This run uses the IHP SG13G2 PDK with a modified .lib file. The gates' delay, capacitance and power values were changed, so the results differ from those of the original IHP SG13G2. The other PDK files (.lef, .gds, wire RC) are unchanged.

===== config.mk =====
export PLATFORM = ihp-sg13g2
export DESIGN_NAME = vdp_super_res_writer
export DESIGN_NICKNAME = d
export VERILOG_FILES = /design/src/rtl/vdp_super_res_writer.sv
export SDC_FILE = /design/constraint.sdc
export NUM_CORES = 1
export LEC_CHECK = 0
export ABC_AREA = 1
export BUFFER_PORTS_ARGS = -buffer_cell sg13g2_buf_2
export CORE_ASPECT_RATIO = 1.1
export CORE_UTILIZATION = 35
export DETAILED_ROUTE_END_ITERATION = 8
export LIB_FILES = /design/modified/sg13g2_stdcell_typ_1p20V_25C.lib
export SETUP_SLACK_MARGIN = 0.4
export SLEW_MARGIN = 40
export SYNTH_ARGS = -nofsm -noshare
export SYNTH_HDL_FRONTEND = slang
export SYNTH_SLANG_ARGS = --single-unit

===== constraint.sdc =====
create_clock -name clk -period 1.78 [get_ports clk]
set_input_delay 0.178 -clock clk [delete_from_list [all_inputs] [get_ports clk]]
set_output_delay 0.178 -clock clk [all_outputs]
set_load 0.01 [all_outputs]

===== src/rtl/vdp_super_res_writer.sv =====
// Super-res pixel write packer: packs (x, y, RGB) into the super_color / super_mid VRAM layouts,
// queues packed words and issues byte-enabled 32-bit VRAM writes when the display leaves the slot free.
module vdp_super_res_writer #(
  parameter int FIFO_DEPTH = 4,
  parameter int ADDR_WIDTH = 17
) (
  input  logic                  clk,
  input  logic                  reset_n,
  input  logic                  super_color,
  input  logic                  super_mid,
  input  logic                  pal_mode,
  input  logic                  slot_free,
  input  logic                  pix_valid,
  output logic                  pix_ready,
  input  logic [9:0]            pix_x,
  input  logic [9:0]            pix_y,
  input  logic [23:0]           pix_rgb,
  output logic                  vram_wr_req,
  input  logic                  vram_wr_ack,
  output logic [ADDR_WIDTH-1:0] vram_wr_addr,
  output logic [31:0]           vram_wr_data,
  output logic [3:0]            vram_wr_be,
  output logic                  dropped,
  output logic                  busy
);
  // state | meaning
  // IDLE  | no write outstanding, waiting for a queued entry and a free slot
  // REQ   | head entry presented on the VRAM port, held until ack

  localparam int PW = (FIFO_DEPTH > 1) ? $clog2(FIFO_DEPTH) : 1;
  localparam int CW = PW + 1;
  localparam int IW = (ADDR_WIDTH > 22) ? ADDR_WIDTH : 22;

  typedef enum logic {IDLE, REQ} state_t;
  state_t state;

  logic [ADDR_WIDTH-1:0] fifo_addr [FIFO_DEPTH];
  logic [31:0]           fifo_data [FIFO_DEPTH];
  logic [3:0]            fifo_be   [FIFO_DEPTH];
  logic [PW-1:0]         wr_ptr, rd_ptr, rd_next;
  logic [CW-1:0]         count;
  logic                  ready_en;

  logic [IW-1:0]         y_ext, x_ext, y180, lin_color, lin_mid;
  logic [ADDR_WIDTH-1:0] pack_addr;
  logic [31:0]           pack_data;
  logic [3:0]            pack_be;
  logic [15:0]           p565;
  logic                  color_ok, mid_ok, pack_ok, accept, push, pop;

  // y*180 by shift-add; y*360 is the same product doubled
  assign y_ext     = IW'(pix_y);
  assign x_ext     = IW'(pix_x);
  assign y180      = (y_ext << 7) + (y_ext << 5) + (y_ext << 4) + (y_ext << 2);
  assign lin_color = (y180 + x_ext) << 2;
  assign lin_mid   = ((y180 << 1) + x_ext) << 1;
  assign p565      = {pix_rgb[15:10], pix_rgb[23:19], pix_rgb[7:3]};

  assign color_ok = (pix_x < 10'd180) && (pix_y < (pal_mode ? 10'd144 : 10'd120));
  assign mid_ok   = (pix_x < 10'd360) && (pix_y < (pal_mode ? 10'd288 : 10'd240));

  always_comb begin
    pack_addr = '0;
    pack_data = '0;
    pack_be   = '0;
    pack_ok   = 1'b0;
    if (super_color) begin
      pack_ok   = color_ok;
      pack_addr = ADDR_WIDTH'(lin_color);
      pack_data = {8'h00, pix_rgb};
      pack_be   = 4'b1111;
    end else if (super_mid) begin
      pack_ok   = mid_ok;
      pack_addr = ADDR_WIDTH'(lin_mid) & ~ADDR_WIDTH'(3);
      pack_data = pix_x[0] ? {p565, 16'h0000} : {16'h0000, p565};
      pack_be   = pix_x[0] ? 4'b1100 : 4'b0011;
    end
  end

  assign pix_ready = ready_en && (count < CW'(FIFO_DEPTH));
  assign accept    = pix_valid && pix_ready;
  assign push      = accept && pack_ok;
  assign pop       = (state == REQ) && vram_wr_ack;
  assign rd_next   = rd_ptr + PW'(1);
  assign busy      = (count != '0) || vram_wr_req;

  always_ff @(posedge clk) begin
    if (push) begin
      fifo_addr[wr_ptr] <= pack_addr;
      fifo_data[wr_ptr] <= pack_data;
      fifo_be[wr_ptr]   <= pack_be;
    end
  end

  always_ff @(posedge clk or negedge reset_n) begin
    if (!reset_n) begin
      wr_ptr   <= '0;
      rd_ptr   <= '0;
      count    <= '0;
      ready_en <= 1'b0;
      dropped  <= 1'b0;
    end else begin
      ready_en <= 1'b1;
      dropped  <= accept && !pack_ok;
      if (push) wr_ptr <= wr_ptr + PW'(1);
      if (pop)  rd_ptr <= rd_next;
      if (push && !pop)      count <= count + CW'(1);
      else if (pop && !push) count <= count - CW'(1);
    end
  end

  // The head stays in the FIFO while presented; a back-to-back issue needs a second entry behind it
  always_ff @(posedge clk or negedge reset_n) begin
    if (!reset_n) begin
      state        <= IDLE;
      vram_wr_req  <= 1'b0;
      vram_wr_addr <= '0;
      vram_wr_data <= '0;
      vram_wr_be   <= '0;
    end else begin
      case (state)
        IDLE: begin
          if ((count != '0) && slot_free) begin
            state        <= REQ;
            vram_wr_req  <= 1'b1;
            vram_wr_addr <= fifo_addr[rd_ptr];
            vram_wr_data <= fifo_data[rd_ptr];
            vram_wr_be   <= fifo_be[rd_ptr];
          end
        end
        REQ: begin
          if (vram_wr_ack) begin
            if ((count > CW'(1)) && slot_free) begin
              vram_wr_addr <= fifo_addr[rd_next];
              vram_wr_data <= fifo_data[rd_next];
              vram_wr_be   <= fifo_be[rd_next];
            end else begin
              state       <= IDLE;
              vram_wr_req <= 1'b0;
            end
          end
        end
        default: begin
          state       <= IDLE;
          vram_wr_req <= 1'b0;
        end
      endcase
    end
  end
endmodule

===== ihp-sg13g2_excerpts/config.mk =====
# Excerpt of ihp-sg13g2/config.mk
# The design's config.mk overrides what is set with ?=.
export DONT_USE_CELLS += \
sg13g2_lgcp_1 \
sg13g2_sighold \
sg13g2_slgcp_1 \
sg13g2_dfrbp_2
export IO_PLACER_V ?= Metal2
export IO_PLACER_H ?= Metal3
export MIN_ROUTING_LAYER    ?= Metal2
export MAX_ROUTING_LAYER    ?= Metal5

===== ihp-sg13g2_excerpts/tech.lef =====
# Excerpt of ihp-sg13g2/lef/sg13g2_tech.lef
LAYER Metal1
  TYPE ROUTING ;
  DIRECTION HORIZONTAL ;
  PITCH 0.42 ;
  WIDTH 0.16 ;
END Metal1
LAYER Metal2
  TYPE ROUTING ;
  DIRECTION VERTICAL ;
  PITCH 0.48 ;
  WIDTH 0.20 ;
END Metal2
LAYER Metal3
  TYPE ROUTING ;
  DIRECTION HORIZONTAL ;
  PITCH 0.42 ;
  WIDTH 0.20 ;
END Metal3
LAYER Metal4
  TYPE ROUTING ;
  DIRECTION VERTICAL ;
  PITCH 0.48 ;
  WIDTH 0.20 ;
END Metal4
LAYER Metal5
  TYPE ROUTING ;
  DIRECTION HORIZONTAL ;
  PITCH 0.42 ;
  WIDTH 0.20 ;
END Metal5
# Excerpt of ihp-sg13g2/lef/sg13g2_stdcell.lef
SITE CoreSite
  CLASS CORE ;
  SIZE 0.48 BY 3.78 ;
END CoreSite

===== ihp-sg13g2_excerpts/setRC.tcl =====
# Excerpt of ihp-sg13g2/setRC.tcl
# Resistance in kohm and capacitance in pF, per um of wire. Final timing uses extracted values instead.
set_layer_rc -layer Metal2 -resistance 2.53519E-03 -capacitance 1.69121E-04
set_layer_rc -layer Metal3 -resistance 1.54329E-03 -capacitance 1.82832E-04
set_layer_rc -layer Metal4 -resistance 6.31424E-04 -capacitance 1.66454E-04
set_layer_rc -layer Metal5 -resistance 6.84051E-04 -capacitance 8.57431E-05
set_wire_rc -signal -resistance 2.07259E-03 -capacitance 1.73072E-04
set_wire_rc -clock -resistance 2.48603E-03 -capacitance 1.44812E-04

===== ihp-sg13g2_excerpts/modified/cells.lib =====
/* modified .lib (not the original values) */
/* An excerpt, not the whole library; the values are the modified ones that the flow read. It holds,
   for a selection of cell families, the type with the most total area after synthesis of run 1. It
   also covers part of the worst setup path after synthesis of run 1. Delay tables are given for
   some arcs of that path, cut to the rows and columns near its slews and loads. Where several
   tables fit an arc's edges, the slowest sets its delay; tables that set no delay on this path are
   left out. The other tables are samples, cut to their first index points. Other cells, attributes
   and tables are omitted. */
/* /design/modified/sg13g2_stdcell_typ_1p20V_25C.lib (modified) */
library (sg13g2_stdcell_typ_1p20V_25C) {
  delay_model : table_lookup;
  capacitive_load_unit (1,pf);
  leakage_power_unit : "1pW";
  time_unit : "1ns";
  voltage_unit : "1V";
  nom_voltage : 1.2;
  power_lut_template (POWER_7x7ds1) {
    variable_1 : input_transition_time;
    variable_2 : total_output_net_capacitance;
  }
  lu_table_template (TIMING_DELAY_7x7ds1) {
    variable_1 : input_net_transition;
    variable_2 : total_output_net_capacitance;
  }
  power_lut_template (passive_POWER_7x1ds1) {
    variable_1 : input_transition_time;
  }
  cell (sg13g2_a21oi_1) {
    area : 9.072;
    cell_leakage_power : 148.82;
    pin (Y) {
      direction : "output";
      function : "!((A1*A2)+B1)";
      timing () {
        related_pin : "A1";
        timing_sense : negative_unate;
        timing_type : combinational;
        cell_fall (TIMING_DELAY_7x7ds1) {
          index_1 ("0.0186, 0.0966");
          index_2 ("0.001, 0.0234");
          values ( \
            "0.0225077, 0.0765379", \
            "0.0391206, 0.100484" \
          );
        }
      }
    }
    pin (A1) {
      direction : "input";
      capacitance : 0.00355643;
      rise_capacitance : 0.00352339;
      fall_capacitance : 0.00358947;
    }
    pin (A2) {
      direction : "input";
      capacitance : 0.0035984;
      rise_capacitance : 0.00365307;
      fall_capacitance : 0.00354373;
    }
    pin (B1) {
      direction : "input";
      capacitance : 0.00339638;
      rise_capacitance : 0.00347958;
      fall_capacitance : 0.00331319;
    }
  }
  cell (sg13g2_buf_1) {
    area : 7.2576;
    cell_leakage_power : 138.999;
    pin (X) {
      direction : "output";
      function : "A";
    }
    pin (A) {
      direction : "input";
      capacitance : 0.00255763;
      rise_capacitance : 0.00259078;
      fall_capacitance : 0.00252448;
    }
  }
  cell (sg13g2_buf_8) {
    area : 23.5872;
    pin (X) {
      direction : "output";
      function : "A";
      timing () {
        related_pin : "A";
        timing_sense : positive_unate;
        timing_type : combinational;
        cell_rise (TIMING_DELAY_7x7ds1) {
          index_1 ("0.0186, 0.0966");
          index_2 ("0.001, 0.1872, 0.312");
          values ( \
            "0.0363158, 0.0836622, 0.112176", \
            "0.060891, 0.109002, 0.137418" \
          );
        }
      }
    }
    pin (A) {
      direction : "input";
      capacitance : 0.00967933;
      rise_capacitance : 0.009841;
      fall_capacitance : 0.00951767;
    }
  }
  cell (sg13g2_dfrbpq_1) {
    area : 48.9888;
    cell_leakage_power : 387.992;
    pin (Q) {
      direction : "output";
      function : "IQ";
      timing () {
        related_pin : "CLK";
        timing_sense : non_unate;
        timing_type : rising_edge;
        cell_rise (TIMING_DELAY_7x7ds1) {
          index_1 ("0.0186, 0.0966, 0.174");
          index_2 ("0.001, 0.0234");
          values ( \
            "0.0922241, 0.130718", \
            "0.114391, 0.153224", \
            "0.129536, 0.168297" \
          );
        }
      }
    }
    pin (CLK) {
      direction : "input";
      capacitance : 0.00379446;
      rise_capacitance : 0.00406801;
      fall_capacitance : 0.00347532;
      internal_power () {
        rise_power (passive_POWER_7x1ds1) {
          index_1 ("0.0186, 0.0966, 0.174");
          values ( \
            "0.0212099, 0.0204682, 0.0205188" \
          );
        }
      }
    }
    pin (D) {
      direction : "input";
      capacitance : 0.00194488;
      rise_capacitance : 0.00193106;
      fall_capacitance : 0.00195872;
    }
    pin (RESET_B) {
      direction : "input";
      capacitance : 0.00696872;
      rise_capacitance : 0.00698233;
      fall_capacitance : 0.00695738;
    }
    ff (IQ,IQN) {
      clear : "RESET_B'";
      clocked_on : "CLK";
      next_state : "D";
    }
  }
  cell (sg13g2_inv_1) {
    area : 5.4432;
    cell_leakage_power : 79.384;
    pin (Y) {
      direction : "output";
      function : "!(A)";
    }
    pin (A) {
      direction : "input";
      capacitance : 0.00398576;
      rise_capacitance : 0.00405769;
      fall_capacitance : 0.00391384;
    }
  }
  cell (sg13g2_inv_2) {
    area : 7.2576;
    pin (Y) {
      direction : "output";
      function : "!(A)";
      timing () {
        related_pin : "A";
        timing_sense : negative_unate;
        timing_type : combinational;
        cell_fall (TIMING_DELAY_7x7ds1) {
          index_1 ("0.0966, 0.174, 0.3294");
          index_2 ("0.001, 0.0468, 0.078");
          values ( \
            "0.0290854, 0.0996617, 0.131784", \
            "0.0365179, 0.128512, 0.16627", \
            "0.0458429, 0.171595, 0.220161" \
          );
        }
      }
    }
    pin (A) {
      direction : "input";
      capacitance : 0.00788808;
      rise_capacitance : 0.0080292;
      fall_capacitance : 0.00774696;
    }
  }
  cell (sg13g2_mux2_1) {
    area : 18.144;
    cell_leakage_power : 179.827;
    pin (X) {
      direction : "output";
      function : "(!S*A0)+(S*A1)";
      timing () {
        related_pin : "A0";
        timing_sense : positive_unate;
        timing_type : combinational;
        cell_rise (TIMING_DELAY_7x7ds1) {
          index_1 ("0.0186, 0.0966");
          index_2 ("0.001, 0.0234, 0.039");
          values ( \
            "0.0668757, 0.126655, 0.16423", \
            "0.0969375, 0.156998, 0.194655" \
          );
        }
      }
    }
    pin (A0) {
      direction : "input";
      capacitance : 0.00375374;
      rise_capacitance : 0.00381106;
      fall_capacitance : 0.00369641;
    }
    pin (A1) {
      direction : "input";
      capacitance : 0.00389422;
      rise_capacitance : 0.00395132;
      fall_capacitance : 0.00383713;
    }
    pin (S) {
      direction : "input";
      capacitance : 0.00681792;
      rise_capacitance : 0.0068804;
      fall_capacitance : 0.00675544;
    }
  }
  cell (sg13g2_nand2_1) {
    area : 7.2576;
    cell_leakage_power : 109.682;
    pin (Y) {
      direction : "output";
      function : "!(A*B)";
      internal_power () {
        related_pin : "B";
        rise_power (POWER_7x7ds1) {
          index_1 ("0.0186, 0.0966, 0.174");
          index_2 ("0.001, 0.0234, 0.039");
          values ( \
            "0.00312658, 0.00336306, 0.0033235", \
            "0.00288207, 0.00314487, 0.0031532", \
            "0.00306854, 0.00304603, 0.00310551" \
          );
        }
      }
    }
    pin (A) {
      direction : "input";
      capacitance : 0.00389601;
      rise_capacitance : 0.00395231;
      fall_capacitance : 0.0038397;
    }
    pin (B) {
      direction : "input";
      capacitance : 0.00402046;
      rise_capacitance : 0.00417964;
      fall_capacitance : 0.00386127;
    }
  }
  cell (sg13g2_nand2_2) {
    area : 10.8864;
    pin (Y) {
      direction : "output";
      function : "!(A*B)";
      timing () {
        related_pin : "A";
        timing_sense : negative_unate;
        timing_type : combinational;
        cell_rise (TIMING_DELAY_7x7ds1) {
          index_1 ("0.0186, 0.0966");
          index_2 ("0.001, 0.0468, 0.078");
          values ( \
            "0.0130847, 0.0554836, 0.0832422", \
            "0.024942, 0.0827853, 0.111507" \
          );
        }
      }
    }
    pin (A) {
      direction : "input";
      capacitance : 0.00754869;
      rise_capacitance : 0.0076737;
      fall_capacitance : 0.00742369;
    }
    pin (B) {
      direction : "input";
      capacitance : 0.00771273;
      rise_capacitance : 0.00803562;
      fall_capacitance : 0.00738983;
    }
  }
  cell (sg13g2_nor2_1) {
    area : 7.2576;
    cell_leakage_power : 114.434;
    pin (Y) {
      direction : "output";
      function : "!(A+B)";
    }
    pin (A) {
      direction : "input";
      capacitance : 0.00431777;
      rise_capacitance : 0.0042773;
      fall_capacitance : 0.00435824;
    }
    pin (B) {
      direction : "input";
      capacitance : 0.00414507;
      rise_capacitance : 0.00424973;
      fall_capacitance : 0.00404038;
    }
  }
  cell (sg13g2_nor2b_2) {
    area : 12.7008;
    pin (Y) {
      direction : "output";
      function : "!(A+!B_N)";
      timing () {
        related_pin : "A";
        timing_sense : negative_unate;
        timing_type : combinational;
        cell_rise (TIMING_DELAY_7x7ds1) {
          index_1 ("0.0186, 0.0966, 0.174");
          index_2 ("0.001, 0.0468");
          values ( \
            "0.0181259, 0.0984816", \
            "0.0302701, 0.119323", \
            "0.0364049, 0.139135" \
          );
        }
      }
    }
    pin (A) {
      direction : "input";
      capacitance : 0.00805374;
      rise_capacitance : 0.00827573;
      fall_capacitance : 0.00783177;
    }
    pin (B_N) {
      direction : "input";
      capacitance : 0.00380627;
      rise_capacitance : 0.00386953;
      fall_capacitance : 0.00374301;
    }
  }
  cell (sg13g2_o21ai_1) {
    area : 9.072;
    cell_leakage_power : 97.5128;
    pin (Y) {
      direction : "output";
      function : "!((A1+A2)*B1)";
      timing () {
        related_pin : "B1";
        timing_sense : negative_unate;
        timing_type : combinational;
        when : "(!A1 * A2)";
        cell_rise (TIMING_DELAY_7x7ds1) {
          index_1 ("0.0186, 0.0966, 0.174");
          index_2 ("0.001, 0.0234, 0.039");
          values ( \
            "0.0175616, 0.0695882, 0.104621", \
            "0.0334946, 0.0986615, 0.134456", \
            "0.0418832, 0.122912, 0.161638" \
          );
        }
      }
      internal_power () {
        related_pin : "B1";
        rise_power (POWER_7x7ds1) {
          index_1 ("0.0186, 0.0966");
          index_2 ("0.001, 0.0234, 0.039");
          values ( \
            "0.00314157, 0.00409425, 0.00408011", \
            "0.00285707, 0.00365642, 0.00372871" \
          );
        }
      }
    }
    pin (A1) {
      direction : "input";
      capacitance : 0.00364127;
      rise_capacitance : 0.00374131;
      fall_capacitance : 0.00354123;
    }
    pin (A2) {
      direction : "input";
      capacitance : 0.00360785;
      rise_capacitance : 0.00380974;
      fall_capacitance : 0.00340595;
    }
    pin (B1) {
      direction : "input";
      capacitance : 0.0034664;
      rise_capacitance : 0.00356359;
      fall_capacitance : 0.00336921;
    }
  }
  cell (sg13g2_or2_1) {
    area : 9.072;
    cell_leakage_power : 104.554;
    pin (X) {
      direction : "output";
      function : "(A+B)";
      timing () {
        related_pin : "A";
        timing_sense : positive_unate;
        timing_type : combinational;
        cell_rise (TIMING_DELAY_7x7ds1) {
          index_1 ("0.0186, 0.0966");
          index_2 ("0.001, 0.0234");
          values ( \
            "0.03382, 0.0734046", \
            "0.0561182, 0.0960168" \
          );
        }
      }
    }
    pin (A) {
      direction : "input";
      capacitance : 0.00353031;
      rise_capacitance : 0.0035168;
      fall_capacitance : 0.00354381;
    }
    pin (B) {
      direction : "input";
      capacitance : 0.00328488;
      rise_capacitance : 0.00335901;
      fall_capacitance : 0.00321074;
    }
  }
  cell (sg13g2_tiehi) {
    area : 7.2576;
    cell_leakage_power : 63.292;
    pin (L_HI) {
      direction : "output";
      function : "1";
    }
  }
  cell (sg13g2_xnor2_1) {
    area : 14.5152;
    cell_leakage_power : 206.453;
    pin (Y) {
      direction : "output";
      function : "!(A^B)";
      timing () {
        related_pin : "B";
        timing_sense : non_unate;
        timing_type : combinational;
        cell_rise (TIMING_DELAY_7x7ds1) {
          index_1 ("0.0186, 0.0966, 0.174");
          index_2 ("0.001, 0.0234, 0.039");
          values ( \
            "0.0372406, 0.142366, 0.213484", \
            "0.0595969, 0.170816, 0.242163", \
            "0.0736178, 0.197893, 0.270005" \
          );
        }
      }
    }
    pin (A) {
      direction : "input";
      capacitance : 0.00685858;
      rise_capacitance : 0.00689908;
      fall_capacitance : 0.00681809;
    }
    pin (B) {
      direction : "input";
      capacitance : 0.00620774;
      rise_capacitance : 0.00623372;
      fall_capacitance : 0.00618175;
    }
  }
}

The following results are with the modified .lib, not the original.
Yosys cells after proc, flatten, opt, wreduce, memory -nomap -nowiden
Memory sizes are Yosys's and may differ from the RTL's.
Cells that the tools add are included.
- $add $sub $neg: 9
- magnitude comparators: 6
- eq/ne operators: 4
- multiplexer cells: 36
- bitwise logic cells: 1
- reduce and logical (&&, ||, !) cells: 19
- operators by type and width (cell ; count):
    $mux 32 ; 6
    $mux 17 ; 5
    $pmux 32 s2 ; 1
    $pmux 17 s2 ; 1
    $mux 4 ; 6
    $add 16x10->16 ; 1
    $add 15x10->15 ; 1
    $add 15x12->15 ; 1
    $add 15x14->15 ; 1
    $add 15x15->15 ; 1
    $logic_and 1x1->1 ; 11
    $lt 10x8->1 ; 1
    $lt 10x8->1 const B ; 1
    $lt 10x9->1 ; 1
    $lt 10x9->1 const B ; 1
    $mux 1 ; 10
    $mux 9 ; 1
    $mux 8 ; 1
    $pmux 4 s2 ; 1
    $mux 3 ; 2
    $ne 2x2->1 const B ; 3
    $reduce_and 3->1 ; 2
    $add 2x1->2 const B ; 2
    $pmux 1 s2 ; 2
    10 further kinds ; 12
- bits in registers: 64
- memory bits (writable): 212
- input port bits: 52
- output and inout port bits: 57
- logic and storage cells: 88
- memories kept: 3
- memories (memory ; words ; width ; rd ports ; clocked after Yosys merged registers in ; write ports ; RTL line ; source):
    fifo_data ; 4 ; 32 ; 2 ; 0 ; 1 ; 38 ; logic [31:0] fifo_data [FIFO_DEPTH];
    fifo_addr ; 4 ; 17 ; 2 ; 0 ; 1 ; 37 ; logic [ADDR_WIDTH-1:0] fifo_addr [FIFO_DEPTH];
    fifo_be ; 4 ; 4 ; 2 ; 0 ; 1 ; 39 ; logic [3:0] fifo_be [FIFO_DEPTH];

Logic depth before layout (Yosys ltp)
Gate-level depths: netlist of run 1.
- depth in word-level cells: 10
- mapped depth: 29
- depth with buffers taken out: 28

Worst setup path before layout of run 1
Ideal clock, no wire load.
- path kind: input -> register
- start: input pix_y[2]
- end: memory fifo_addr[0][16]
- library setup time: 68 ps
- arrival time: 1356 ps
- required time: 1712 ps
- path slack: 356 ps
- stages on the path: 19
- path buffers: 1
- cell sequence: buf_8 > xor2_1 > nand2_2 > o21ai_1 > xnor2_1 > xnor2_1 > xor2_1 > nand2_1 > nand2_2 > xor2_1 > inv_2 > nor2b_2 > nand2_2 > a21oi_2 > a21oi_1 > nand2_2 > nand2_2 > nand2_2 > nand2_2
- cells in the longest elaborated chain, start to end: 7
- elaborated cells on any way between the ends: 16
- those cells by class: add/sub: 5; order compare: 2; mux: 6; reduce/logical: 3
- ends and longest elaborated chain (item ; RTL line ; source):
    start: declaration ; 16 ; input logic [9:0] pix_y,
    parallel branches: the longest is 7 deep, another holds $add 16x10->16 ; - ;
    end: declaration ; 37 ;
Parallel ways; which one is timed is not known.

Final worst setup path of run 1
- start: input pix_y[3]
- end: memory fifo_addr[3][8]
- cells in the longest elaborated chain, start to end: 7
- elaborated cells on any way between the ends: 14
- those cells by class: add/sub: 3; order compare: 2; mux: 6; reduce/logical: 3
- ends and longest elaborated chain (item):
    parallel branches: the longest is 7 deep, another holds $add 16x10->16
Parallel ways; which one is timed is not known.

Cells and area after synthesis of run 1, for the excerpt's cell types
- cells by type (library cell ; count ; area (um^2)):
    dfrbpq_1 ; 256 ; 12541.1
    o21ai_1 ; 315 ; 2857.7
    nand2_1 ; 272 ; 1974.1
    a21oi_1 ; 169 ; 1533.2
    buf_1 ; 164 ; 1190.2
    nor2_1 ; 162 ; 1175.7
    inv_1 ; 162 ; 881.8
    xnor2_1 ; 25 ; 362.9
    nand2_2 ; 32 ; 348.4
    mux2_1 ; 10 ; 181.4
    inv_2 ; 10 ; 72.6
    buf_8 ; 2 ; 47.2
    or2_1 ; 3 ; 27.2
    nor2b_2 ; 2 ; 25.4
    tiehi ; 1 ; 7.3
    other types (18) ; 339 ; 3752.5
    total ; 1924 ; 26978.7

Slew, load and delay along the worst setup path after synthesis of run 1
Ideal clock, no wire load.
- path kind: input -> register
- input arrival: 0.1780 ns
- arcs (library cell ; pins ; edges ; input transition (ns) ; fanout ; load capacitance (pF) ; arc delay (ns)):
    buf_8 ; A -> X ; rise -> rise ; 0.0000 ; 5 ; 0.0424 ; 0.0409
    xor2_1 ; B -> X ; rise -> rise ; 0.0218 ; 2 ; 0.0107 ; 0.1043
    nand2_2 ; A -> Y ; rise -> fall ; 0.0917 ; 3 ; 0.0108 ; 0.0467
    o21ai_1 ; B1 -> Y ; fall -> rise ; 0.0360 ; 2 ; 0.0105 ; 0.0444
    xnor2_1 ; B -> Y ; rise -> rise ; 0.0937 ; 2 ; 0.0102 ; 0.1043
    xnor2_1 ; B -> Y ; rise -> rise ; 0.0960 ; 2 ; 0.0103 ; 0.1057
    xor2_1 ; B -> X ; rise -> rise ; 0.0970 ; 2 ; 0.0111 ; 0.1304
    nand2_1 ; B -> Y ; rise -> fall ; 0.0967 ; 1 ; 0.0074 ; 0.0576
    nand2_2 ; A -> Y ; fall -> rise ; 0.0392 ; 3 ; 0.0138 ; 0.0292
    xor2_1 ; B -> X ; rise -> rise ; 0.0290 ; 3 ; 0.0203 ; 0.1502
    inv_2 ; A -> Y ; rise -> fall ; 0.1540 ; 2 ; 0.0114 ; 0.0542
    nor2b_2 ; A -> Y ; fall -> rise ; 0.0388 ; 3 ; 0.0150 ; 0.0465
    nand2_2 ; A -> Y ; rise -> fall ; 0.0482 ; 2 ; 0.0142 ; 0.0429
    a21oi_2 ; B1 -> Y ; fall -> rise ; 0.0374 ; 2 ; 0.0116 ; 0.0448
    a21oi_1 ; A1 -> Y ; rise -> fall ; 0.0440 ; 1 ; 0.0074 ; 0.0441
    nand2_2 ; A -> Y ; fall -> rise ; 0.0378 ; 1 ; 0.0080 ; 0.0231
    nand2_2 ; B -> Y ; rise -> fall ; 0.0197 ; 4 ; 0.0297 ; 0.0617
    nand2_2 ; A -> Y ; fall -> rise ; 0.0632 ; 1 ; 0.0077 ; 0.0273
    nand2_2 ; A -> Y ; rise -> fall ; 0.0219 ; 1 ; 0.0020 ; 0.0197
- arrival time: 1.3560 ns
- required time: 1.7120 ns
- path slack: 0.3561 ns

The following results are with the modified .lib, not the original.
==> impl_metrics.env, run 1 <==
export IMPL_status="finished clean"
export IMPL_antenna_found_initial=0
export IMPL_yosys_warnings=1
export IMPL_syn_area_per_cell_um2=14.0
export IMPL_fin_crit_ps=1400
export IMPL_drcViolationCount=0
export IMPL_maxCapViolations=0
export IMPL_antenna_cells=0
export IMPL_wire_per_inst_um=25.9
export IMPL_hpwl_mm=46.9
export IMPL_p_seq_share_pct=52.2
export IMPL_min_path_type="in2reg"
export IMPL_synth_seq_cells=256
export IMPL_clk_pin_slew_ps=20
export IMPL_final_cell_mix="315 x o21ai_1, 259 x nand2_1, 256 x dfrbpq_1"
export IMPL_ys_seq_area_share_pct=46.5
export IMPL_die_area_um2=97800
export IMPL_vias=14400
export IMPL_muxShareOfSynthArea_pct=0.673
export IMPL_mappedNetlistArea_um2=27000
export IMPL_power_mw=33.3
export IMPL_grt_pass1_vias=14000
export IMPL_insertion_delay_ps=170
export IMPL_clockPowerShare_pct=24.6
export IMPL_switching_share_pct=20.2
export IMPL_drtAntennaViolNets=0
export IMPL_reg2reg_from="rd_ptr[0]"
export IMPL_die_y_um=326
export IMPL_final_common_cell="o21ai_1"
export IMPL_ctsHoldBuffers=0
export IMPL_synthCells=1924
export IMPL_power_density_nw_per_um2=1030
export IMPL_critPathTopFamily="buffers and inverters"
export IMPL_grt_overflow_total=0
export IMPL_tap_cells=0
export IMPL_synth_compound_area_share_pct=24.0
export IMPL_post_route_util_pct=42.4
export IMPL_cpMostUsedCell="buf_1"
export IMPL_place_inst=2260
export IMPL_required_ps=1880
export IMPL_die_w_um=300
export IMPL_grt_usage_pct=7.95
export IMPL_drv_slew=0
export IMPL_crit_path_start="pix_y[3]"
export IMPL_endpoint_kind="flop"
export IMPL_setup_tns_ps=0
export IMPL_vdd_drop_max_v=0.0180
export IMPL_cts_sinks=256
export IMPL_yosys_area_share_xor_xnor_pct=1.72
export IMPL_drtIter0Drc=792
export IMPL_synth_comb_area_leader="compound AO/OA/AOI/OAI gates"
export IMPL_initial_core_util_pct=35.6
export IMPL_hold_viol=0
export IMPL_netlist_area_leader_share_pct=46.5
export IMPL_p_leak_nw=3140
export IMPL_pin_count=109
export IMPL_cp_start_kind="primary input"
export IMPL_skew_ps=6.19
export IMPL_comb_power_share_pct=23.2
export IMPL_tightest_slew_ps=335
export IMPL_dpl_cell_area_um2=29600
export IMPL_htreeDepth=3
export IMPL_critical_path_buf_inv_count=16
export IMPL_io_buffer_count=106
export IMPL_max_clock_freq_ghz=0.713
export IMPL_max_stage_delay_ps=90
export IMPL_rsz0062_at_grt="true"
export IMPL_arrival_ps=1500
export IMPL_tritoncts="built"
export IMPL_cts_root_buf="buf_16"
export IMPL_critPathKind="in2reg"
export IMPL_synthTopCellsByArea="dfrbpq_1 46%, o21ai_1 11%, nand2_1 7.3%, a21oi_1 5.7%, buf_1 4.4%"
export IMPL_internal_power_mw=26.5
export IMPL_layout_drive_gt1_share_pct=12.8
export IMPL_cts_inserted_buffers=41
export IMPL_grt_pass1_wl_mm=93.9
export IMPL_setup_viol=0
export IMPL_synth_cell_types=33
export IMPL_fin_nets=2409
export IMPL_critical_path_slowest_cell="nand2b_2"
export IMPL_period_share_pct=78.8
export IMPL_synthSimpleGateAreaFrac_pct=18.3
export IMPL_hp_start="vram_wr_ack"
export IMPL_crit_chain="buf_4, nor2_2, nand2b_2, xnor2_1, buf_2, buf_1, buf_1, buf_1, o21ai_1, nand3_1, buf_1, buf_2, buf_2, buf_2, buf_2, buf_1, buf_1, buf_2, buf_1, buf_1, nor2b_2, a22oi_1, buf_8, a21oi_1"
export IMPL_grt_max_degree=9
export IMPL_core_um2=75800
export IMPL_yosysTopAreaCell="dfrbpq_1"
export IMPL_routed_wl_mm=61.1
export IMPL_clk_path_buf_depth=3
export IMPL_final_cells=2355
export IMPL_drt_pass1_iterations=5
export IMPL_path_max_fanout=6
export IMPL_switching_power_mw=6.71
export IMPL_place_gp_congestion=0.492
export IMPL_area_growth_pct=19.3
export IMPL_viasPerCell=6.12
export IMPL_num_rows=76
export IMPL_maxSlewHeadroom_pct=86.6
export IMPL_stdcell_area_um2=32200
export IMPL_drv_fanout=0
[logic make-up after synthesis]
group           after synthesis
simple gates                621
xor+xnor                     32
other cells                   2
compound gates              654
mux                          10
flops                       256
buf+inv                     349
[worst reg2reg max path, delay by kind of cell, from the launching register on]
kind                   cells  stage delay (ps)
buffers and inverters      6              820
and+or+nand+nor            2              100
DFF                        1              100
AOI/OAI and AO/OA          3              120
[sequential cells by signal, summed over array words and instances (netlist names)]
signal        count
count             3
dropped           1
fifo_addr        60
fifo_be           8
fifo_data       128
rd_ptr            2
ready_en          1
state             1
vram_wr_addr     15
vram_wr_be        2
vram_wr_data     32
vram_wr_req       1
wr_ptr            2
[power groups by stage]
stage	Clock [mW]	Sequential, mW	Combinational (mW)
floorplan	0	17.4	5.13
detailed placement	0	17.4	7.35
CTS	8.22	17.4	7.51
global route	8.45	17.4	8.41
finish	8.18	17.3	7.73
global placement	0	17.4	7.19
[worst paths after layout]
check	to	slack, ps	cells after the start
max	fifo_addr[3][8]	380	24
min	state	110	2
max reg2reg	vram_wr_data[9]	590	11
min reg2reg	vram_wr_data[18]	170	1
max in group asynchronous	vram_wr_addr[3]	1250	3
min in group asynchronous	vram_wr_data[14]	190	1
[area by class of cell]
cell class / instances / area (µm²)
fill: 4686 / 43700
tie: 199 / 1440
multi-input combinational: 1317 / 12200
timing repair buffer: 368 / 3140
inverter: 174 / 1010
sequential: 256 / 12500
clock buffer: 41 / 1860
[per-layer routing]
metal / share of wire (%) / global-route usage [%] / wire length (µm)
Metal3: 44 / 12.6 / 26700
Metal4: 4.7 / 0.250 / 2890
Metal5: 0.061 / 0 / 37
Metal2: 51 / 19.6 / 31500
[per-stage QoR]
stage	hold WS [ps]	setup slack, ps
5_1_grt	81.4	325
6_report	108	377
4_1_cts	76.5	402
3_5_place_dp	171	103
2_1_floorplan	163	360
3_3_place_gp	170	174
[synth_stat cells (all sizes together)]
cell      n
nor2    169
a22oi    87
nand2   304
nand4     1
mux2     10
o21ai   315
tielo     1
nand3    85
tiehi     1
nand3b    1
a221oi   29
a21oi   181
inv     174
xor2      7
nor3      9
xnor2    25
a21o     42
nand2b   41
nor2b     8
dfrbpq  256
or2       3
buf     175
[what timing repair did]
item | in CTS | in global routing
pin swaps | 9 | 46
resized for setup | 10 | 51
endpoints found under the setup margin | 15 | 118
setup buffers | 24 | 30
(Power assumes the default switching activity.)
==> inputs of run 2 (changes only) <==
- ABC_AREA: 1 -> 0
- clock period: 1.78 -> 1.4 ns (I/O delays scaled with it)
The following results are with the modified .lib, not the original.
==> impl_metrics.env, run 2 <==
export IMPL_mappedNetlistArea_um2=27600
export IMPL_crit_chain="buf_16, xor2_1, xnor2_1, xor2_1, and3_2, buf_2, nor3_2, buf_1, buf_2, buf_1, buf_1, buf_1, buf_1, nand2b_2, nor2_1, nor2_2, xnor2_1, nand2_1, o21ai_1, buf_2, mux2_1"
export IMPL_fin_nets=2211
export IMPL_place_inst=2015
export IMPL_rrSetupSlack_ps=430
export IMPL_tightest_slew_ps=266
export IMPL_hold_viol=0
export IMPL_grt_pass1_vias=13000
export IMPL_num_rows=77
export IMPL_pin_count=109
export IMPL_cts_sinks=256
export IMPL_final_cell_mix="255 x dfrbpq_1, 250 x buf_1, 226 x o21ai_1"
export IMPL_vdd_drop_max_v=0.0112
export IMPL_comb_power_share_pct=23.1
export IMPL_dpl_cell_area_um2=31900
export IMPL_min_path_type="in2reg"
export IMPL_rsz0062_at_grt="true"
export IMPL_critPathKind="in2reg"
export IMPL_max_clock_freq_ghz=0.758
export IMPL_layout_drive_gt1_share_pct=20.4
export IMPL_syn_area_per_cell_um2=17.7
export IMPL_critical_path_slowest_cell="and3_2"
export IMPL_cpMostUsedCell="buf_1"
export IMPL_cp_start_kind="primary input"
export IMPL_synthCells=1560
export IMPL_clk_path_buf_depth=3
export IMPL_clk_pin_slew_ps=20
export IMPL_tritoncts="built"
export IMPL_switching_share_pct=15.8
export IMPL_die_y_um=330
export IMPL_area_growth_pct=34.8
export IMPL_p_leak_nw=3070
export IMPL_netlist_area_leader_share_pct=45.4
export IMPL_required_ps=1500
export IMPL_clockPowerShare_pct=25.3
export IMPL_tap_cells=0
export IMPL_final_common_cell="dfrbpq_1"
export IMPL_cts_inserted_buffers=41
export IMPL_core_um2=77800
export IMPL_synth_seq_cells=256
export IMPL_final_cells=2157
export IMPL_htreeDepth=3
export IMPL_initial_core_util_pct=35.5
export IMPL_place_gp_congestion=0.500
export IMPL_drv_slew=0
export IMPL_antenna_cells=0
export IMPL_fin_crit_ps=1320
export IMPL_drv_fanout=0
export IMPL_grt_pass1_wl_mm=88.9
export IMPL_yosys_warnings=1
export IMPL_endpoint_kind="flop"
export IMPL_power_density_nw_per_um2=1100
export IMPL_vias=12800
export IMPL_p_seq_share_pct=51.6
export IMPL_max_stage_delay_ps=140
export IMPL_post_route_util_pct=47.8
export IMPL_path_max_fanout=4
export IMPL_drt_pass1_iterations=5
export IMPL_viasPerCell=5.93
export IMPL_grt_max_degree=9
export IMPL_drcViolationCount=0
export IMPL_internal_power_mw=34.4
export IMPL_hpwl_mm=43.5
export IMPL_insertion_delay_ps=170
export IMPL_status="finished clean"
export IMPL_wire_per_inst_um=27.1
export IMPL_largest_reg_flops=128
export IMPL_routed_wl_mm=58.6
export IMPL_grt_usage_pct=7.44
export IMPL_maxSlewHeadroom_pct=89.4
export IMPL_synthTopCellsByArea="dfrbpq_1 45%, mux4_1 14%, o21ai_1 7.4%, nand2_1 6.4%, buf_1 4.3%"
export IMPL_antenna_found_initial=0
export IMPL_io_buffer_count=106
export IMPL_setup_viol=0
export IMPL_period_share_pct=94.2
export IMPL_die_w_um=303
export IMPL_die_area_um2=99800
export IMPL_synth_cell_types=35
export IMPL_maxCapViolations=0
export IMPL_drtAntennaViolNets=0
export IMPL_grt_overflow_total=0
export IMPL_yosysMostFrequentCell="dfrbpq_1"
export IMPL_arrival_ps=1410
export IMPL_drtIter0Drc=709
export IMPL_top_register="fifo_data"
export IMPL_cts_root_buf="buf_16"
export IMPL_synth_ff_type="dfrbpq_1"
export IMPL_yosysTopAreaCell="dfrbpq_1"
export IMPL_ys_top_cells_by_count="256 x dfrbpq_1, 243 x nand2_1, 226 x o21ai_1"
export IMPL_skew_ps=3.89
export IMPL_stdcell_area_um2=37200
export IMPL_reg_top3="fifo_data: 128 flops, fifo_addr: 60 flops, vram_wr_data: 32 flops"
export IMPL_switching_power_mw=6.47
export IMPL_ys_seq_area_share_pct=45.4
run 2: cell type report:
cell class | instances | area [µm²]
Clock buffer | 41 | 1860
Fill cell | 4359 | 40600
Inverter | 18 | 125
Multi-Input combinational cell | 1095 | 13800
Sequential cell | 256 | 12500
Tie cell | 199 | 1440
Timing Repair Buffer | 548 | 7470
run 2: kinds of logic after synthesis:
group,after synthesis,share of synthesized area [%]
buffers and inverters,207,6.16
muxes,150,16.9
AOI/OAI and AO/OA,382,13.1
DFF,256,45.4
and+or+nand+nor,490,14.5
xor gates and xnor gates,73,3.84
other,2,0.0526
run 2: metrics by stage:
stage	power, mW	setup TNS, ps	hold WS (ps)	setup slack (ps)
detailed placement	30.0	-5260	165	-131
global route	41.8	0	62.7	16.4
floorplan	28.2	-1770	166	-138
CTS	40.7	0	54.3	139
finish	40.9	0	88.9	80.6
global placement	29.9	-1710	163	-107
run 2: power groups by stage:
| stage | clock network, mW | logic, mW | registers (mW) |
|---|---|---|---|
| 2_1_floorplan | 0 | 7.22 | 21.0 |
| 3_3_place_gp | 0 | 8.77 | 21.1 |
| 3_5_place_dp | 0 | 8.86 | 21.2 |
| 4_1_cts | 10.4 | 9.27 | 21.1 |
| 5_1_grt | 10.7 | 9.96 | 21.1 |
| 6_report | 10.4 | 9.45 | 21.1 |
run 2: path summary, 6_finish.rpt:
path | from | end | depth (start not counted)
worst max-delay path | pix_y[1] | fifo_addr[1][11] | 21
worst min-delay path | pix_valid | dropped | 3
worst max register to register | rd_ptr[0] | vram_wr_addr[15] | 6
worst min register to register | vram_wr_addr[4] | vram_wr_addr[4] | 2
max in group asynchronous | reset_n | vram_wr_data[0] | 3
min in group asynchronous | reset_n | vram_wr_data[23] | 1
run 2: layer usage:
| layer | share of wire, % | vias to the layer above | track usage (%) | wire length [µm] |
|---|---|---|---|---|
| Metal3 | 44 | 211 | 11.8 | 25600 |
| Metal1 | - | 6756 | - | - |
| Metal2 | 54 | 5825 | 18.5 | 31800 |
| Metal5 | 0 | - | 0 | 0 |
| Metal4 | 2.1 | 0 | 0.134 | 1210 |
run 2: worst max-delay path: cells and delay by family:
| family | cells | cell delay [ps] |
|---|---|---|
| buffers and inverters | 9 | 380 |
| xor gates and xnor gates | 4 | 390 |
| AOI/OAI and AO/OA | 1 | 30 |
| muxes | 1 | 90 |
| and+or+nand+nor | 6 | 360 |
run 2: repair_timing:
item	in CTS	in global routing
setup buffers	79	22
hold buffers	0	0
endpoints found under the setup margin	203	206
resized for setup	172	124
pin swaps	84	33
==> inputs of run 3 (changes only) <==
- GPL_TIMING_DRIVEN: not set -> 0
The following results are with the modified .lib, not the original.
==> impl_metrics.env, run 3 (synthesized netlist as in run 2, its figures left out) <==
export IMPL_crit_chain="buf_16, buf_16, xor2_1, xnor2_1, xor2_1, buf_2, and3_1, buf_8, o21ai_1, nand3b_1, a21oi_1, a221oi_1, buf_4, or2_2, nand3_1, and4_2, buf_8, mux2_1"
export IMPL_p_leak_nw=3090
export IMPL_drv_slew=0
export IMPL_max_clock_freq_ghz=0.664
export IMPL_drtIter0Drc=841
export IMPL_violations="setup timing"
export IMPL_reg_top3="fifo_data: 128 flops, fifo_addr: 60 flops, vram_wr_data: 32 flops"
export IMPL_rr_endpoint="vram_wr_be[2]"
export IMPL_hpwl_mm=53.3
export IMPL_hp_start="pix_valid"
export IMPL_tritoncts="built"
export IMPL_insertion_delay_ps=160
export IMPL_power_mw=41.9
export IMPL_drtAntennaViolNets=0
export IMPL_drcViolationCount=0
export IMPL_power_density_nw_per_um2=1130
export IMPL_internal_power_mw=34.9
export IMPL_reg2reg_from="rd_ptr[0]"
export IMPL_antenna_cells=0
export IMPL_cp_start_kind="primary input"
export IMPL_cts_sinks=256
export IMPL_stdcell_area_um2=37200
export IMPL_place_inst=1965
export IMPL_drt_pass1_iterations=5
export IMPL_cp_depth=18
export IMPL_status="finished with violations"
export IMPL_critical_path_buf_inv_count=6
export IMPL_routed_wl_mm=72.2
export IMPL_antenna_found_initial=0
export IMPL_die_w_um=303
export IMPL_setup_viol=21
export IMPL_final_common_cell="dfrbpq_1"
export IMPL_skew_ps=6.76
export IMPL_dpl_worst_slack_ps=-792
export IMPL_drv_fanout=0
export IMPL_vias=13500
export IMPL_switching_power_mw=7.01
export IMPL_min_path_type="in2reg"
export IMPL_die_area_um2=99800
export IMPL_critPathTopFamily="simple AND/OR/NAND/NOR gates"
export IMPL_ctsHoldBuffers=0
export IMPL_rr_worst_depth=9
export IMPL_area_growth_pct=34.7
export IMPL_place_gp_congestion=0.501
export IMPL_endpoint_kind="flop"
export IMPL_rrSetupSlack_ps=350
export IMPL_largest_reg_flops=128
export IMPL_worst_slack_ps=-106
export IMPL_path_max_fanout=5
export IMPL_final_cells=2120
export IMPL_grt_pass1_wl_mm=101
export IMPL_setup_tns_ps=-1470
export IMPL_fin_nets=2174
export IMPL_grt_pass1_vias=13300
export IMPL_tap_cells=0
export IMPL_die_y_um=330
export IMPL_grt_overflow_total=0
export IMPL_hold_depth=3
export IMPL_hold_end="dropped"
export IMPL_clk_path_buf_depth=3
export IMPL_use_metal3_pct=13.9
export IMPL_io_buffer_count=88
export IMPL_nFillCells=4287
export IMPL_cts_inserted_buffers=41
export IMPL_layout_drive_gt1_share_pct=18.9
export IMPL_grt_busiest_layer="Metal2"
export IMPL_grt_use_metal4_pct=0.298
export IMPL_final_cell_mix="256 x dfrbpq_1, 226 x o21ai_1, 217 x nand2_1"
export IMPL_regArea_um2=12500
export IMPL_initial_core_util_pct=35.5
export IMPL_viasPerCell=6.39
export IMPL_comb_power_share_pct=25.1
export IMPL_htreeDepth=3
export IMPL_switching_share_pct=16.7
export IMPL_dpl_cell_area_um2=30900
export IMPL_period_share_pct=108
export IMPL_vdd_drop_max_v=0.0232
export IMPL_critical_path_slowest_cell="and4_2"
export IMPL_wire_per_inst_um=34.1
export IMPL_hold_viol=0
export IMPL_num_rows=77
export IMPL_maxCapViolations=0
export IMPL_clockPowerShare_pct=24.9
export IMPL_max_stage_delay_ps=170
export IMPL_clk_pin_slew_ps=20
export IMPL_grt_usage_pct=8.76
export IMPL_top_register="fifo_data"
export IMPL_core_um2=77800
export IMPL_critPathKind="in2reg"
export IMPL_pin_count=109
export IMPL_arrival_ps=1600
export IMPL_rsz0062_at_grt="true"
export IMPL_use_metal2_pct=21.7
export IMPL_maxSlewHeadroom_pct=91.0
export IMPL_required_ps=1490
export IMPL_tightest_slew_ps=227
export IMPL_multi_input_area_um2=13600
export IMPL_grt_max_degree=9
export IMPL_fin_crit_ps=1510
export IMPL_cts_root_buf="buf_16"
export IMPL_p_seq_share_pct=50.0
-- run 3: cell types whose count changed in the layout (fill, tap and decap cells not counted), moves of 4 or more --
cell     delta
buf_1      -40
buf_2      -31
buf_4      +24
nor2_1     +15
nor2_2     -15
a21oi_1    +14
a21oi_2    -14
buf_16      +6
buf_8       +4
-- run 3: stage by stage --
| step | util (%) | hold slack (ps) |
|---|---|---|
| 2_1_floorplan | - | 166 |
| 3_3_place_gp | 38.6 | 164 |
| 3_5_place_dp | 39.8 | 165 |
| 4_1_cts | 44.1 | 59.8 |
| 5_1_grt | 47.8 | 53.3 |
| 6_report | 47.8 | 86.5 |
-- run 3: final cells by class --
| type | count | area share [%] |
|---|---|---|
| clock buffer | 41 | 5.00 |
| timing repair buffer | 322 | 12.6 |
| inverter | 18 | 0.332 |
| multi-input combinational | 1095 | 36.6 |
| buffer | 189 | 7.84 |
| tie | 199 | 3.89 |
| sequential | 256 | 33.7 |
-- run 3: worst register-to-register path, stage by stage, from the launching register on --
cell and delay (ps):
dfrbpq_1 100, buf_1 70, buf_2 120, buf_2 110, buf_4 120, buf_2 90
buf_4 110, mux4_1 140, a21oi_1 90, o21ai_1 50
-- run 3: per-layer routing --
layer / share of wire, % / up-vias / wire length, µm
Metal1: - / 6683 / -
Metal2: 52 / 6365 / 37200
Metal3: 43 / 497 / 30900
Metal4: 5.6 / 4 / 4010
Metal5: 0.086 / - / 62
-- run 3: power groups by stage --
stage	combinational (mW)	sequential (mW)	clock [mW]
2_1_floorplan	7.22	21.0	0
4_1_cts	10.1	20.9	10.4
3_3_place_gp	8.87	21.0	0
3_5_place_dp	9.34	21.0	0
5_1_grt	11.0	21.0	10.7
6_report	10.5	21.0	10.4
-- run 3: how the worst max path moves through the flow --
stage | slack, ps | from | to
global placement | -360 | pix_y[2] | fifo_addr[2][16]
global route | -170 | pix_y[4] | fifo_addr[1][16]
floorplan | -140 | pix_y[4] | fifo_addr[3][14]
CTS | -50 | pix_y[4] | fifo_addr[1][16]
detailed placement | -790 | pix_y[2] | fifo_addr[1][16]
finish | -110 | pix_y[4] | fifo_addr[1][16]
-- run 3: what timing repair did --
item | CTS | global route
setup buffers | 51 | 63
resized for setup | 229 | 227
endpoints found under the setup margin | 252 | 239
pin swaps | 56 | 81
